<file path="src/rtl/gate_stimulus_sequencer_if.sv">
// Signal bundle between the push-button stimulus sequencer and its environment.
// The master drives the raw controls; the slave (sequencer) drives the vector and strobes.
interface gate_stimulus_sequencer_if;
  logic       iBtnStep;
  logic       iClear;
  logic       iAuto;
  logic       oA;
  logic       oB;
  logic       oC;
  logic [2:0] oIndex;
  logic       oStep;
  logic       oWrap;

  modport master (
    output iBtnStep, iClear, iAuto,
    input  oA, oB, oC, oIndex, oStep, oWrap
  );

  modport slave (
    input  iBtnStep, iClear, iAuto,
    output oA, oB, oC, oIndex, oStep, oWrap
  );
endinterface

</file>
<file path="src/rtl/gate_stimulus_sequencer.sv">
// Debounced push-button stepper that walks a 3-bit vector 000..111 for the gate bank.
// Optional auto-run timer is compiled in when AUTO_RUN_EN is defined.
module gate_stimulus_sequencer #(
  parameter int DEBOUNCE_CYCLES = 4,
  parameter int AUTO_PERIOD     = 8
) (
  input logic                       iClk,
  input logic                       iRst_n,
  gate_stimulus_sequencer_if.slave  bus
);

  localparam int CNT_W = $clog2(DEBOUNCE_CYCLES);
  localparam logic [CNT_W-1:0] CNT_LAST = CNT_W'(DEBOUNCE_CYCLES - 1);

  typedef enum logic [1:0] {
    IDLE,
    PRESS_WAIT,
    PRESSED,
    RELEASE_WAIT
  } debounceState_t;

  logic [1:0]     btnSyncQ;
  logic [1:0]     clrSyncQ;
  logic           btnS;
  logic           clrS;
  debounceState_t state;
  debounceState_t stateNext;
  logic [CNT_W-1:0] cnt;
  logic [CNT_W-1:0] cntNext;
  logic           accept;
  logic           stepReq;
  logic [2:0]     index;
  logic           stepQ;
  logic           wrapQ;

  // NOTE: registers use non-blocking assignments so every flop samples pre-edge values.
  always_ff @(posedge iClk or negedge iRst_n) begin
    if (!iRst_n) begin
      btnSyncQ <= '0;
      clrSyncQ <= '0;
    end else begin
      btnSyncQ <= {btnSyncQ[0], bus.iBtnStep};
      clrSyncQ <= {clrSyncQ[0], bus.iClear};
    end
  end

  assign btnS = btnSyncQ[1];
  assign clrS = clrSyncQ[1];

  always_ff @(posedge iClk or negedge iRst_n) begin
    if (!iRst_n) begin
      state <= IDLE;
      cnt   <= '0;
    end else begin
      state <= stateNext;
      cnt   <= cntNext;
    end
  end

  // NOTE: defaults first so no path through always_comb leaves a signal unassigned (no latch).
  always_comb begin
    stateNext = state;
    cntNext   = cnt;
    accept    = 1'b0;
    unique case (state)
      IDLE: begin
        if (btnS) begin
          stateNext = PRESS_WAIT;
          cntNext   = '0;
        end
      end
      PRESS_WAIT: begin
        if (!btnS) begin
          stateNext = IDLE;
        end else if (cnt == CNT_LAST) begin
          stateNext = PRESSED;
          accept    = 1'b1;
        end else begin
          cntNext = cnt + 1'b1;
        end
      end
      PRESSED: begin
        if (!btnS) begin
          stateNext = RELEASE_WAIT;
          cntNext   = '0;
        end
      end
      RELEASE_WAIT: begin
        if (btnS) begin
          stateNext = PRESSED;
        end else if (cnt == CNT_LAST) begin
          stateNext = IDLE;
        end else begin
          cntNext = cnt + 1'b1;
        end
      end
      default: stateNext = IDLE;
    endcase
  end

`ifdef AUTO_RUN_EN
  localparam int TMR_W = $clog2(AUTO_PERIOD);
  localparam logic [TMR_W-1:0] TMR_LAST = TMR_W'(AUTO_PERIOD - 1);

  logic [1:0]       autoSyncQ;
  logic             autoS;
  logic [TMR_W-1:0] timer;

  always_ff @(posedge iClk or negedge iRst_n) begin
    if (!iRst_n) begin
      autoSyncQ <= '0;
      timer     <= '0;
    end else begin
      autoSyncQ <= {autoSyncQ[0], bus.iAuto};
      if (!autoS || clrS || timer == TMR_LAST) begin
        timer <= '0;
      end else begin
        timer <= timer + 1'b1;
      end
    end
  end

  assign autoS = autoSyncQ[1];

  // Auto mode owns the stepping; debounced presses are dropped while it runs.
  assign stepReq = autoS ? (timer == TMR_LAST) : accept;
`else
  assign stepReq = accept;
`endif

  always_ff @(posedge iClk or negedge iRst_n) begin
    if (!iRst_n) begin
      index <= '0;
      stepQ <= 1'b0;
      wrapQ <= 1'b0;
    end else if (clrS) begin
      index <= '0;
      stepQ <= 1'b0;
      wrapQ <= 1'b0;
    end else if (stepReq) begin
      index <= index + 3'd1;
      stepQ <= 1'b1;
      wrapQ <= (index == 3'd7);
    end else begin
      stepQ <= 1'b0;
      wrapQ <= 1'b0;
    end
  end

  assign bus.oA     = index[2];
  assign bus.oB     = index[1];
  assign bus.oC     = index[0];
  assign bus.oIndex = index;
  assign bus.oStep  = stepQ;
  assign bus.oWrap  = wrapQ;

endmodule

</file>
<file path="src/flat_wrapper.sv">
// flat-port wrapper written by rule: the top's interface ports become plain ports
module gate_stimulus_sequencer_flat 
#(
  parameter int DEBOUNCE_CYCLES = 4,
  parameter int AUTO_PERIOD     = 8
)
  (iClk, iRst_n, bus_iBtnStep, bus_iClear, bus_iAuto, bus_oA, bus_oB, bus_oC, bus_oIndex, bus_oStep, bus_oWrap);
  gate_stimulus_sequencer_if bus_i ();
  input logic iClk;
  input logic iRst_n;
  input wire logic [$bits(bus_i.iBtnStep)-1:0] bus_iBtnStep;
  input wire logic [$bits(bus_i.iClear)-1:0] bus_iClear;
  input wire logic [$bits(bus_i.iAuto)-1:0] bus_iAuto;
  output wire logic [$bits(bus_i.oA)-1:0] bus_oA;
  output wire logic [$bits(bus_i.oB)-1:0] bus_oB;
  output wire logic [$bits(bus_i.oC)-1:0] bus_oC;
  output wire logic [$bits(bus_i.oIndex)-1:0] bus_oIndex;
  output wire logic [$bits(bus_i.oStep)-1:0] bus_oStep;
  output wire logic [$bits(bus_i.oWrap)-1:0] bus_oWrap;
  assign bus_i.iBtnStep = bus_iBtnStep;
  assign bus_i.iClear = bus_iClear;
  assign bus_i.iAuto = bus_iAuto;
  assign bus_oA = bus_i.oA;
  assign bus_oB = bus_i.oB;
  assign bus_oC = bus_i.oC;
  assign bus_oIndex = bus_i.oIndex;
  assign bus_oStep = bus_i.oStep;
  assign bus_oWrap = bus_i.oWrap;
  gate_stimulus_sequencer #(.DEBOUNCE_CYCLES(DEBOUNCE_CYCLES), .AUTO_PERIOD(AUTO_PERIOD)) u_core (.iClk(iClk), .iRst_n(iRst_n), .bus(bus_i));
endmodule
</file>
<file path="config.mk">
export PLATFORM = ihp-sg13g2
export DESIGN_NAME = gate_stimulus_sequencer_flat
export DESIGN_NICKNAME = d
export VERILOG_FILES = /design/src/rtl/gate_stimulus_sequencer_if.sv /design/src/rtl/gate_stimulus_sequencer.sv /design/src/flat_wrapper.sv
export SDC_FILE = /design/constraint.sdc
export NUM_CORES = 1
export LEC_CHECK = 0
export BUFFER_PORTS_ARGS = -buffer_cell sg13g2_buf_1
export CAP_MARGIN = 20
export CORE_AREA = 20 20 83 86
export CTS_CLUSTER_SIZE = 4
export DETAILED_ROUTE_END_ITERATION = 8
export DIE_AREA = 0 0 103 106
export SETUP_SLACK_MARGIN = 0.4
export SLEW_MARGIN = 20
export SYNTH_ARGS = -nofsm -noshare
export SYNTH_HDL_FRONTEND = slang
export SYNTH_SLANG_ARGS = --single-unit
</file>
<file path="constraint.sdc">
create_clock -name iClk -period 2.4 [get_ports iClk]
set_clock_uncertainty 0.1 [all_clocks]
set_input_delay 0.12 -clock iClk [delete_from_list [all_inputs] [get_ports iClk]]
set_output_delay 0.12 -clock iClk [all_outputs]
set_load 0.01 [all_outputs]
</file>
# After elaboration in Yosys (flattened, before gate mapping)

Index checks and enable logic that the tools add are counted.

Add/subtract/negate cells: 2
$mul: 0
Divide/modulo/power cells: 0
$lt $le $gt $ge: 0
Equality and inequality tests: 11
Shift operators: 0
Multiplexer cells: 22
Bitwise logic cells: 0
Reduce and logical (&&, ||, !) cells: 4

Operators by type and width:

| kind                  | number |
|---|---|
| $mux W2               | 11 |
| $pmux W2 S4           | 2 |
| $reduce_and A4 Y1     | 2 |
| $mux W1               | 7 |
| $eq A2 B2 Y1 const B  | 3 |
| $mux W3               | 2 |
| $ne A2 B1 Y1 const B  | 2 |
| $ne A2 B2 Y1 const B  | 2 |
| $add A3 B1 Y3 const B | 1 |
| $eq A3 B3 Y1 const B  | 1 |
| $ne A3 B1 Y1 const B  | 1 |
| $ne A3 B3 Y1 const B  | 1 |
| $add A2 B1 Y2 const B | 1 |
| $eq A2 B1 Y1 const B  | 1 |
| $logic_not A2 Y1      | 1 |
| $reduce_bool A2 Y1    | 1 |

Flip-flop bits (word level): 13
Bits in latches: 0
Memory bits (writable): 0
Bits in read-only memories: 0
Input port bits: 5
Output and inout port bits: 8
Word-level logic and storage cells: 46
Memories: 0

# Depth between registers and ports, before layout

Gate-level depths: netlist of the first run.

Word-level depth: 6
Gate-level depth with buffers: 3
Depth with buffers taken out: 3

# Worst setup path before layout of the first run

OpenSTA, ideal clock, no wires.

Path kind: register to register
From: reg u_core.cnt[0]
To: reg u_core.index[2] (netlist: u_core.bus.oIndex[2])
Library setup time: 0.122 ns
Data arrival time: 0.722 ns
Required time: 2.178 ns
Path slack: 1.456 ns
Stages on the path, launching flop included: 4
Buffers on the path: 0
Clock period less this slack: 0.944 ns
Path through: dfrbpq_1 nand3_1 nor3_1 mux2_1

Longest elaborated chain between the ends: 5

RTL lines:

| what                                | line                           | text |
|---|---|---|
| start, declared                     | gate_stimulus_sequencer.sv:28  | `logic [CNT_W-1:0] cnt;` |
| start signal, assigned              | gate_stimulus_sequencer.sv:56  | `cnt <= cntNext;` |
| $eq A2 B2 Y1                        | gate_stimulus_sequencer.sv:75  | `end else if (cnt == CNT_LAST) begin` |
| $mux W1                             | gate_stimulus_sequencer.sv:75  |  |
| $mux W1                             | gate_stimulus_sequencer.sv:73  | `if (!btnS) begin` |
| $mux W1                             | gate_stimulus_sequencer.sv:65  | `unique case (state)` |
| $reduce_bool A2 Y1 (no source line) | n/a                            |  |
| end signal, assigned                | gate_stimulus_sequencer.sv:141 | `index <= index + 3'd1;` |
| end, declared                       | gate_stimulus_sequencer.sv:32  | `logic [2:0] index;` |

No other way between the ends.
A chain may end at the register's enable or synchronous reset.

# Final worst setup path of the first run

From: reg u_core.cnt[0]
To: reg u_core.index[0] (netlist: u_core.bus.oIndex[0])

Same word-level chain as after synthesis.

==> flow_metrics.env, run 1 <==
export IMPL_grt_pass1_vias=361
export IMPL_synth_top_cell_area_share_pct=67.1
export IMPL_io_pins=13
export IMPL_crit_path_max_fanout=7
export IMPL_drt_antenna_violating_nets=0
export IMPL_wl_um=1320
export IMPL_numPortBuffers=11
export IMPL_via_per_inst=5.29
export IMPL_status="complete, no violations"
export IMPL_die_y_um=106
export IMPL_hold_path_class="primary input to asynchronous set/reset pin"
export IMPL_netlist_cell_type_count=18
export IMPL_slew_headroom_pct=89.7
export IMPL_antenna_cells=0
export IMPL_cts_root_buf="buf_2"
export IMPL_cp_top_family="simple AND/OR/NAND/NOR gates"
export IMPL_cts_post_setup_buffers_inserted=0
export IMPL_critPathArrivalTime_ns=1.03
export IMPL_syn_num_nets=51
export IMPL_cts_htree_levels=1
export IMPL_wl_per_cell_um=21.3
export IMPL_clk_latency_ns=0.17
export IMPL_cellInternalPower_mw=0.388
export IMPL_num_rows=16
export IMPL_finalSetupViolCount=0
export IMPL_syn_to_final_growth_pct=14.5
export IMPL_hold_viol=0
export IMPL_cp_slowest_cell="nand3_1"
export IMPL_synth_seq_cells=13
export IMPL_dp_final_hpwl_um=1030
export IMPL_yosysSeqAreaShare_pct=67.1
export IMPL_finalCritPeriodShare_pct=44.5
export IMPL_crit_type="flip-flop to flip-flop"
export IMPL_ys_flop_type="dfrbpq_1"
export IMPL_fin_cells=62
export IMPL_seq_area_sq_um=637
export IMPL_crit_required_ns=2.36
export IMPL_clock_sinks=13
export IMPL_die_w_um=103
export IMPL_clockPowerShare_pct=14.5
export IMPL_setup_worst_path_start_class="flip-flop"
export IMPL_netlist_area_sq_um=949
export IMPL_cap_violations=0
export IMPL_path_buf_inv=0
export IMPL_synth_compound_area_share_pct=5.74
export IMPL_cellPowerDensity_nw_per_um2=440
export IMPL_fin_crit_ns=1.07
export IMPL_yosysTopAreaCell="dfrbpq_1"
export IMPL_clock_fmax_mhz=937
export IMPL_drive_gt1_share_pct=9.68
export IMPL_drv_slew=0
export IMPL_firstDrtPassIters=2
export IMPL_ys_top_cells_by_area="dfrbpq_1, o21ai_1, nor2_1"
export IMPL_antenna_found_initial=0
export IMPL_yosys_area_share_simple_pct=16.4
export IMPL_multiInputGateArea_sq_um=263
export IMPL_avgSynthCellArea_sq_um=20.6
export IMPL_cts_buffers=3
export IMPL_routed_via_count=328
export IMPL_gp_congestion=0.490
export IMPL_rsz0062_at_grt="false"
export IMPL_share_seq_of_total_power_pct=74.4
export IMPL_fill_cells=258
export IMPL_yosys_cell_count_top_type="dfrbpq_1"
export IMPL_muxShareOfSynthArea_pct=4.02
export IMPL_drv_fanout=0
export IMPL_fin_nets=68
export IMPL_cts_clk_slew_worst_paths_ns=0.07
export IMPL_clockBufferDepth=2
export IMPL_core_area_sq_um=3770
export IMPL_power_frac_comb_pct=11.0
export IMPL_switching_power_mw=0.0897
export IMPL_cts_tree="built"
export IMPL_synthTopCellsByCount="dfrbpq_1, inv_1, nor2_1, o21ai_1"
export IMPL_power_leakage_nw=171
export IMPL_drc=0
export IMPL_slowest_delay_ns=0.25
export IMPL_grt_pass1_wl_um=2160
export IMPL_switching_share_pct=18.8
export IMPL_synth_xor_area_share_pct=1.53
export IMPL_die_area_sq_um=10900
export IMPL_worstSetupEndpointType="flip-flop"
export IMPL_yosysWarnings=1
export IMPL_postCtsHoldBufs=2
export IMPL_grt_ovfl_total=0
export IMPL_finalSetupTns_ns=0
export IMPL_synth_comb_area_leader="simple AND/OR/NAND/NOR gates"
export IMPL_cts_resized=0
export IMPL_start_util_pct=25.1
export IMPL_syn_instance_count=46
export IMPL_drt_initial_drc_count=16
export IMPL_tightest_slew_ns=0.258
export IMPL_grt_start_max_net_pins=8
export IMPL_peakVddDrop_v=0.000933
export IMPL_post_place_cells=56
export IMPL_track_usage_pct=1.93
export IMPL_tap_cells=0
export IMPL_worstPathCellList="nand3_1 -> nor3_2 -> mux2_2"
through the flow:
stage	hold slack (ns)	total power, mW	cell area, sq um	util [%]	worst slack [ns]
CTS	0.0746	0.483	1090	28.8	1.31
finish	0.0743	0.478	1090	28.8	1.33
global placement	0.0848	0.407	1020	27.1	1.35
global route	0.0706	0.499	1090	28.8	1.24
floorplan	0.0522	0.396	949	-	1.46
detailed placement	0.0874	0.413	1020	27.1	1.33
cells by family (layout without fill, tap and decap cells):
group / after synthesis / count (layout)
multiplexers: 2 / 2
XOR/XNOR: 1 / 1
flip-flops: 13 / 13
buffers and inverters: 8 / 24
AND/OR/NAND/NOR: 16 / 16
AO/OA/AOI/OAI: 6 / 6
path summary, 6_finish.rpt:
| check | from | end | slack (ns) | cells past startpoint |
|---|---|---|---|---|
| worst max-delay path | u_core.cnt[0] | u_core.bus.oIndex[0] | 1.33 | 3 |
| worst min-delay path | iRst_n | u_core.clrSyncQ[1] | 0.07 | 1 |
| worst max register to register | u_core.cnt[0] | u_core.bus.oIndex[0] | 1.33 | 3 |
| worst min register to register | u_core.btnSyncQ[0] | u_core.btnSyncQ[1] | 0.11 | 0 |
| max in group asynchronous | iRst_n | u_core.bus.oIndex[1] | 1.72 | 3 |
| min in group iClk | u_core.btnSyncQ[0] | u_core.btnSyncQ[1] | 0.11 | 0 |
registers in the layout (all words and copies together) (netlist names):
| signal | flops |
|---|---|
| u_core.btnSyncQ | 2 |
| u_core.bus.oIndex | 3 |
| u_core.bus.oStep | 1 |
| u_core.bus.oWrap | 1 |
| u_core.clrSyncQ | 2 |
| u_core.cnt | 2 |
| u_core.state | 2 |
layout make-up:
type | instances | area share, %
sequential | 13 | 58.6
multi-input combinational | 25 | 24.2
timing repair buffer | 15 | 11.7
clock buffer | 3 | 2.50
inverter | 5 | 2.50
clock inverter | 1 | 0.501
layout by cell type (no fill, tap or decap):
master	Yosys	layout
dfrbpq_1	13	13
buf_1	3	13
a21oi_1	2	2
dlygate4sd3_1	0	2
mux2_1	1	1
nand2b_1	1	1
or3_2	1	1
and4_1	1	1
nor3_2	1	1
xnor2_1	1	1
mux2_2	1	1
buf_2	0	3
nor2_1	4	4
nor2b_1	3	3
inv_1	5	6
o21ai_1	4	4
nand3b_1	1	1
nand2_1	2	2
nand3_1	1	1
nor3_1	1	1
power groups by stage:
stage / Sequential (mW) / Clock, mW / Combinational, mW
final: 0.356 / 0.0695 / 0.0528
after global routing: 0.357 / 0.0818 / 0.0605
after CTS: 0.355 / 0.0740 / 0.0535
after detailed placement: 0.362 / 0 / 0.0515
after global placement: 0.359 / 0 / 0.0480
after floorplan: 0.357 / 0 / 0.0383
layer usage:
| layer | vias up | wire [um] | GRT usage [%] |
|---|---|---|---|
| Metal5 | - | 0 | 0 |
| Metal2 | 138 | 712 | 4.55 |
| Metal4 | 0 | 0 | 0 |
| Metal1 | 190 | - | - |
| Metal3 | 0 | 609 | 3.32 |
(Power assumes the default switching activity.)
==> run 2: changes to the inputs <==
==> constraint.sdc (replaced) <==
create_clock -name iClk -period 0.95 [get_ports iClk]
set_clock_uncertainty 0.1 [all_clocks]
set_input_delay 0.0475 -clock iClk [delete_from_list [all_inputs] [get_ports iClk]]
set_output_delay 0.0475 -clock iClk [all_outputs]
set_load 0.01 [all_outputs]
==> run 2 against run 1 <==
Against the previous run:
- setup slack lost 1.3 ns
- global-route usage grew 0.19 points
- clock-buffer cell count is the same
- critical path depth grew 2
==> flow_metrics.env, run 2 (synthesized netlist as in run 1, its figures left out) <==
export IMPL_die_w_um=103
export IMPL_clockBufferDepth=2
export IMPL_rsz0062_at_grt="true"
export IMPL_power_leakage_nw=164
export IMPL_crit_required_ns=0.90
export IMPL_final_core_util_pct=33.7
export IMPL_routed_via_count=370
export IMPL_most_common_layout_cells="buf_1, buf_2, dfrbpq_1, dfrbpq_2, inv_1"
export IMPL_hold_viol=0
export IMPL_track_usage_pct=2.12
export IMPL_fin_nets=80
export IMPL_firstDrtPassIters=4
export IMPL_io_pins=13
export IMPL_peakVddDrop_v=0.00844
export IMPL_syn_to_final_growth_pct=34.0
export IMPL_wl_metal2_um=788
export IMPL_critPathLaunch="u_core.cnt[1]"
export IMPL_grt_start_max_net_pins=9
export IMPL_r2r_start="u_core.cnt[1]"
export IMPL_numPortBuffers=11
export IMPL_worstSetupEndpointType="flip-flop"
export IMPL_fin_ws_ns=0.0535
export IMPL_finalSetupTns_ns=0
export IMPL_wl_per_cell_um=19.6
export IMPL_drt_antenna_violating_nets=0
export IMPL_crit_path_max_fanout=4
export IMPL_grt_ovfl_total=0
export IMPL_wl_metal3_um=661
export IMPL_drv_fanout=0
export IMPL_grt_pass1_vias=381
export IMPL_cts_tree="built"
export IMPL_hold_path_class="primary input to asynchronous set/reset pin"
export IMPL_reg2reg_slack_ns=0.05
export IMPL_reg2reg_to="u_core.bus.oIndex[1]"
export IMPL_critPathArrivalTime_ns=0.84
export IMPL_largest_register_ffs=3
export IMPL_die_y_um=106
export IMPL_drt_initial_drc_count=12
export IMPL_fin_cells=74
export IMPL_antenna_cells=0
export IMPL_slew_headroom_pct=94.1
export IMPL_antenna_found_initial=0
export IMPL_cap_violations=0
export IMPL_clk_latency_ns=0.17
export IMPL_status="complete, no violations"
export IMPL_reg2reg_depth=5
export IMPL_final_common_cell="buf_1"
export IMPL_grt_pass1_wl_um=2330
export IMPL_fin_crit_ns=0.897
export IMPL_fill_cells=247
export IMPL_wl_metal4_um=0
export IMPL_via_per_inst=5.00
export IMPL_gp_congestion=0.495
export IMPL_crit_type="flip-flop to flip-flop"
export IMPL_drv_slew=0
export IMPL_hold_ws_ns=0.0507
export IMPL_wl_um=1450
export IMPL_setup_worst_path_start_class="flip-flop"
export IMPL_dp_slack_ns=0.0675
export IMPL_cellPowerDensity_nw_per_um2=1040
export IMPL_tap_cells=0
export IMPL_cts_buffers=3
export IMPL_tightest_slew_ns=0.149
export IMPL_worstSetupEndpoint="u_core.bus.oIndex[1]"
export IMPL_clock_fmax_mhz=1120
export IMPL_start_util_pct=25.1
export IMPL_finalCritPeriodShare_pct=94.4
export IMPL_finalSetupViolCount=0
export IMPL_cts_clk_slew_worst_paths_ns=0.07
export IMPL_clock_sinks=13
export IMPL_num_rows=16
export IMPL_cts_root_buf="buf_2"
export IMPL_drc=0
export IMPL_post_place_cells=63
export IMPL_drive_gt1_share_pct=36.5
export IMPL_core_area_sq_um=3770
export IMPL_cts_htree_levels=1
export IMPL_die_area_sq_um=10900
[run 2: worst min-delay path by stage]
stage / endpoint / cells after the start / slack [ns] / from
floorplan: u_core.btnSyncQ[0] / 0 / -0.02 / bus_iBtnStep
global placement: u_core.clrSyncQ[0] / 1 / 0.03 / bus_iClear
detailed placement: u_core.btnSyncQ[0] / 1 / 0.03 / bus_iBtnStep
CTS: u_core.btnSyncQ[0] / 1 / 0.05 / iRst_n
global route: u_core.btnSyncQ[1] / 1 / 0.05 / iRst_n
finish: u_core.btnSyncQ[1] / 1 / 0.05 / iRst_n
[run 2: worst max-delay path, stage by stage, from the launching register on]
cell,delay (ns)
dfrbpq_1,0.20
nand3_1,0.08
buf_4,0.09
buf_1,0.07
or3_2,0.16
a21oi_2,0.06
[run 2: repair_timing]
| item | CTS | global route |
|---|---|---|
| endpoints found under the setup margin | 17 | 17 |
| setup buffers | 3 | 2 |
| pin swaps | 4 | 5 |
| resized for setup | 14 | 5 |
| hold buffers | 2 | 0 |
| endpoints found under the hold margin | 2 | 0 |
[run 2: area by class of cell]
cell class	instances	area [sq um]	area share (%)
clock buffers	3	27.2	2.14
flip-flops and latches	13	648	50.9
clock inverters	1	5.44	0.428
multi-input cells	25	279	22.0
inverters	5	29.0	2.28
repair buffers	27	283	22.3
[run 2: per-layer routing]
| metal | GRT usage [%] | vias up | share of wire, % |
|---|---|---|---|
| Metal1 | - | 213 | - |
| Metal2 | 4.87 | 157 | 54 |
| Metal3 | 3.75 | 0 | 46 |
| Metal4 | 0 | 0 | 0 |
| Metal5 | 0 | - | 0 |
[run 2: power by group]
part	internal [mW]	total [mW]	switching, mW
clock network	0.0665	0.170	0.103
logic	0.142	0.258	0.117
registers	0.860	0.890	0.0307
[run 2: per-stage QoR]
step                      power [mW]  cell area (sq um)
final                           1.32               1270
after floorplan                 1.01                953
after CTS                       1.30               1230
after global placement          1.08               1090
after detailed placement        1.09               1090
after global routing            1.38               1270
